<file path="src/rtl/cla_pkg.sv">
// rtl/cla_pkg.sv - shared width, types and g/p formation for the 4-bit lookahead adder
package cla_pkg;

  localparam int CLA_W = 4;

  typedef logic [CLA_W-1:0] cla_nib_t;

  typedef struct packed {
    logic [CLA_W-1:0] g;
    logic [CLA_W-1:0] p;
  } cla_pg_t;

  // Per-bit generate/propagate; propagate is XOR so it doubles as the half-sum.
  function automatic cla_pg_t cla_form_pg(input cla_nib_t a, input cla_nib_t b);
    cla_pg_t pg;
    pg.g = a & b;
    pg.p = a ^ b;
    return pg;
  endfunction

endpackage

</file>
<file path="src/rtl/cla_4_carry_unit.sv">
// rtl/cla_4_carry_unit.sv - flat two-level lookahead carries; group pg/gg under CLA4_GROUP_PG_EN
module cla_4_carry_unit
  import cla_pkg::*;
(
  input  logic [3:0] i_g,
  input  logic [3:0] i_p,
  input  logic       i_cin,
  output logic [4:1] o_c
`ifdef CLA4_GROUP_PG_EN
  ,
  output logic       o_pg,
  output logic       o_gg
`endif
);

  // Each carry is a single sum-of-products from g/p/cin, never from a lower carry.
  assign o_c[1] = i_g[0]
                | (i_p[0] & i_cin);
  assign o_c[2] = i_g[1]
                | (i_p[1] & i_g[0])
                | (i_p[1] & i_p[0] & i_cin);
  assign o_c[3] = i_g[2]
                | (i_p[2] & i_g[1])
                | (i_p[2] & i_p[1] & i_g[0])
                | (i_p[2] & i_p[1] & i_p[0] & i_cin);
  assign o_c[4] = i_g[3]
                | (i_p[3] & i_g[2])
                | (i_p[3] & i_p[2] & i_g[1])
                | (i_p[3] & i_p[2] & i_p[1] & i_g[0])
                | (i_p[3] & i_p[2] & i_p[1] & i_p[0] & i_cin);

`ifdef CLA4_GROUP_PG_EN
  // Group terms exclude cin so an upper lookahead level can combine them.
  assign o_pg = i_p[3] & i_p[2] & i_p[1] & i_p[0];
  assign o_gg = i_g[3]
              | (i_p[3] & i_g[2])
              | (i_p[3] & i_p[2] & i_g[1])
              | (i_p[3] & i_p[2] & i_p[1] & i_g[0]);
`endif

endmodule

</file>
<file path="src/rtl/cla_4.sv">
// rtl/cla_4.sv - 4-bit carry-lookahead adder, registered outputs; optional pg/gg via CLA4_GROUP_PG_EN
module cla_4
  import cla_pkg::*;
(
  output logic [3:0] sum,
  output logic       cout,
  input  logic [3:0] a,
  input  logic [3:0] b,
  input  logic       cin,
  input  logic       clk,
  input  logic       rst_n
`ifdef CLA4_GROUP_PG_EN
  ,
  output logic       pg,
  output logic       gg
`endif
);

  cla_pg_t     w_pg;
  logic [4:1]  w_c;
  cla_nib_t    w_sum;
  cla_nib_t    r_sum;
  logic        r_cout;

  assign w_pg  = cla_form_pg(a, b);
  assign w_sum = w_pg.p ^ {w_c[3:1], cin};

`ifdef CLA4_GROUP_PG_EN
  logic w_grp_p;
  logic w_grp_g;
  logic r_pg;
  logic r_gg;

  cla_4_carry_unit u_carry (
    .i_g   (w_pg.g),
    .i_p   (w_pg.p),
    .i_cin (cin),
    .o_c   (w_c),
    .o_pg  (w_grp_p),
    .o_gg  (w_grp_g)
  );

  always_ff @(posedge clk or negedge rst_n) begin
    if (!rst_n) begin
      r_pg <= 1'b0;
      r_gg <= 1'b0;
    end else begin
      r_pg <= w_grp_p;
      r_gg <= w_grp_g;
    end
  end

  assign pg = r_pg;
  assign gg = r_gg;
`else
  cla_4_carry_unit u_carry (
    .i_g   (w_pg.g),
    .i_p   (w_pg.p),
    .i_cin (cin),
    .o_c   (w_c)
  );
`endif

  always_ff @(posedge clk or negedge rst_n) begin
    if (!rst_n) begin
      r_sum  <= '0;
      r_cout <= 1'b0;
    end else begin
      r_sum  <= w_sum;
      r_cout <= w_c[4];
    end
  end

  assign sum  = r_sum;
  assign cout = r_cout;

endmodule

</file>
<file path="config.mk">
export PLATFORM = asap7
export DESIGN_NAME = cla_4
export DESIGN_NICKNAME = d
export VERILOG_FILES = /design/src/rtl/cla_pkg.sv /design/src/rtl/cla_4_carry_unit.sv /design/src/rtl/cla_4.sv
export SDC_FILE = /design/constraint.sdc
export NUM_CORES = 1
export LEC_CHECK = 0
export CELL_PAD_IN_SITES_DETAIL_PLACEMENT = 0
export CELL_PAD_IN_SITES_GLOBAL_PLACEMENT = 1
export CORE_AREA = 1 1 5.1 5.3
export CORNER = BC
export CTS_CLUSTER_SIZE = 28
export DETAILED_ROUTE_END_ITERATION = 12
export DIE_AREA = 0 0 6.1 6.3
export DONT_BUFFER_PORTS = 1
export GPL_TIMING_DRIVEN = 0
export HOLD_SLACK_MARGIN = 2.0
export PLACE_DENSITY_LB_ADDON = 0.2
export SYNTH_ARGS = -nofsm -noshare
export SYNTH_HDL_FRONTEND = slang
export SYNTH_HIERARCHICAL = 1
export SYNTH_MINIMUM_KEEP_SIZE = 0
export SYNTH_SLANG_ARGS = --single-unit
export TNS_END_PERCENT = 1
</file>
<file path="constraint.sdc">
# times in ps, capacitances in fF
create_clock -name clk -period 250 [get_ports clk]
set_clock_uncertainty 5 [all_clocks]
set_input_delay 50 -clock clk [delete_from_list [all_inputs] [get_ports clk]]
set_output_delay 50 -clock clk [all_outputs]
set_load 10 [all_outputs]
</file>
==> impl_metrics.py <==
metrics = {
    "run_status": {
        "status": "completed",
    },
    "cts": {
        "clkTransAtPathRegs_ps": 9,
        "tritoncts": "done",
        "clock_sinks": 5,
        "cts_setup_buffers": 0,
        "cts_buffers": 3,
        "clockBufferDepth": 2,
        "cts-root-buf": "BUFx2",
        "h-tree-depth": 1,
    },
    "routing": {
        "wl_um": 59,
        "via_count": 230,
        "ant_nets": 0,
        "first_pass_iters": 2,
        "drtIter0Drc": 4,
        "drc_errors": 0,
        "via_per_inst": 3.43,
        "wl_per_cell_um": 0.881,
    },
    "global_route": {
        "grt_pass1_wl_um": 96,
        "grt_pass1_vias": 265,
        "grt_max_degree": 6,
        "grtUsageTotal_pct": 2.28,
        "overflow": 0,
    },
    "floorplan": {
        "core-area_sq_um": 16.4,
        "rows": 15,
        "die_w_um": 6.10,
        "ioPinCount": 16,
        "die_area_sq_um": 38.4,
        "initial_core_util_pct": 26.8,
        "die_h_um": 6.30,
    },
    "timing": {
        "min_period_over_period_pct": 60.9,
        "tightest_slew_ps": 65.4,
        "max_slew_margin_pct": 79.6,
        "setup_viol": 0,
        "fmax_mhz": 6560,
        "rsz0062_at_grt": "no",
        "timing.final.crit_period_ps": 152,
        "finalMaxSlewViolations": 0,
        "tns_ps": 0,
        "hold_viol_final": 0,
    },
    "placed_design": {
        "io_buffers": 0,
        "dp_hpwl_um": 54.3,
        "place_congestion": 0.457,
        "placedInstanceArea_sq_um": 5.44,
    },
    "hold_path": {
        "hp-class": "primary input to flip-flop",
        "holdPathStages": 1,
        "hold_end": "sum[0]",
        "hp-start": "cin",
    },
    "worst_setup_path": {
        "crit_fanout": 1,
        "cp_slowest_cell": "DFFASRHQNx1",
        "startpoint_type": "flip-flop",
        "critical_path.max_stage_delay_ps": 38,
        "crit_path_end_kind": "output pin",
        "criticalPathCategory": "flip-flop to output pin",
        "crit_buf_inv": 1,
        "required_ps": 195,
        "cp_cell_sequence": "INVx1",
        "cp_data_arrival_time_ps": 97,
        "cpLargestDelayFamily": "flip-flops",
    },
    "job": {
        "drv_cap": 0,
    },
    "logic_synthesis": {
        "synth-seq-area-share_pct": 43.2,
        "syn_avg_cell_area_sq_um": 0.157,
        "yosysWarnings": 33,
        "synthCells": 28,
        "synth_area_sq_um": 4.39,
        "synth_cell_type_count": 9,
        "synth_seq_cells": 5,
    },
    "power_and_ir_drop": {
        "ir_drop_mv": 3.11,
        "power_leakage_nw": 2.85,
        "p_total_mw": 0.110,
        "power_density_nw_per_um2": 19000,
    },
    "cells_and_area": {
        "design_area_sq_um": 5.80,
        "area_growth_pct": 32.2,
        "drive_gt1_share_pct": 45.9,
        "num-nets-final": 49,
        "n_antenna_cell": 0,
    },
}
[repair_timing]
item,4_1_cts,5_1_grt
resized for setup,0,0
endpoints found under the hold margin,5,0
hold buffers,1,0
setup endpoints to repair,0,0
[cells by family after synthesis]
group / count (synthesis) / synth area share, %
other: 1 / 0.997
buffers and inverters: 5 / 4.98
and+or+nand+nor: 5 / 9.97
xor gates and xnor gates: 8 / 30.6
AOI/OAI and AO/OA: 4 / 10.3
DFF: 5 / 43.2
[through the flow]
| stage | hold slack, ps | utilization, % | worst slack, ps | std cells |
|---|---|---|---|---|
| global route | 11.8 | 35.4 | 94.3 | 67 |
| CTS | 12.8 | 35.4 | 96.7 | 67 |
| finish | 13.0 | 35.4 | 97.7 | 67 |
| detailed placement | 28.2 | 33.2 | 83.4 | 62 |
| floorplan | 28.1 | - | 86.8 | 32 |
| global placement | 28.2 | 33.2 | 84.5 | 62 |
[registers in the layout (all words and copies together), names as in the netlist]
name	cells
cout	1
sum	4
[layout make-up]
type | count | area (sq um)
multi-input combinational | 17 | 2.23
fill | 96 | 10.6
tap | 30 | 0.875
tie | 5 | 0.219
clock buffer | 4 | 0.292
sequential | 5 | 1.90
timing repair buffer | 1 | 0.0729
inverter | 5 | 0.219
[worst max path at each step]
stage                 from  cells past startpoint  slack [ps]  endpoint
finish              sum[2]                      1          98    sum[2]
global route          cout                      1          94      cout
CTS                 sum[3]                      1          97    sum[3]
detailed placement    b[0]                      5          83    sum[3]
global placement      b[0]                      5          85    sum[3]
floorplan             b[0]                      5          87    sum[3]
[cells in the final DEF, fill, tap and decap left out]
master       Yosys  routed
AND2x2           5       5
AO21x1           1       1
AO21x2           2       2
AO221x2          1       1
BUFx2            0       5
DFFASRHQNx1      5       5
INVx1            5       5
TIEHIx1          1       5
XOR2x1           4       4
XOR2x2           4       4
[cells in the mapped netlist]
library cell	count	share of area [%]
AND2x2	5	10
AO221x2	1	3.7
XOR2x1	4	16
INVx1	5	5.0
XOR2x2	4	15
TIEHIx1	1	1.0
DFFASRHQNx1	5	43
AO21x2	2	4.7
AO21x1	1	2.0
[where the power goes]
group	total (mW)	internal (mW)	switching, mW
logic	0.0425	0.0135	0.0290
clock network	0.0328	0.0209	0.0119
registers	0.0350	0.0335	0.00154
[routing by layer]
| layer | up-vias | routed length [um] | part of all wire, % | track usage [%] |
|---|---|---|---|---|
| M1 | 89 | - | - | - |
| M2 | 114 | 16 | 27 | 3.43 |
| M3 | 21 | 20 | 34 | 2.77 |
| M4 | 6 | 13 | 22 | 1.61 |
| M5 | 0 | 8 | 14 | 4.03 |
| M6 | 0 | 0 | 0 | 0 |
| M7 | - | 0 | 0 | 0 |
No activity file was read; power rests on OpenSTA's default activity.
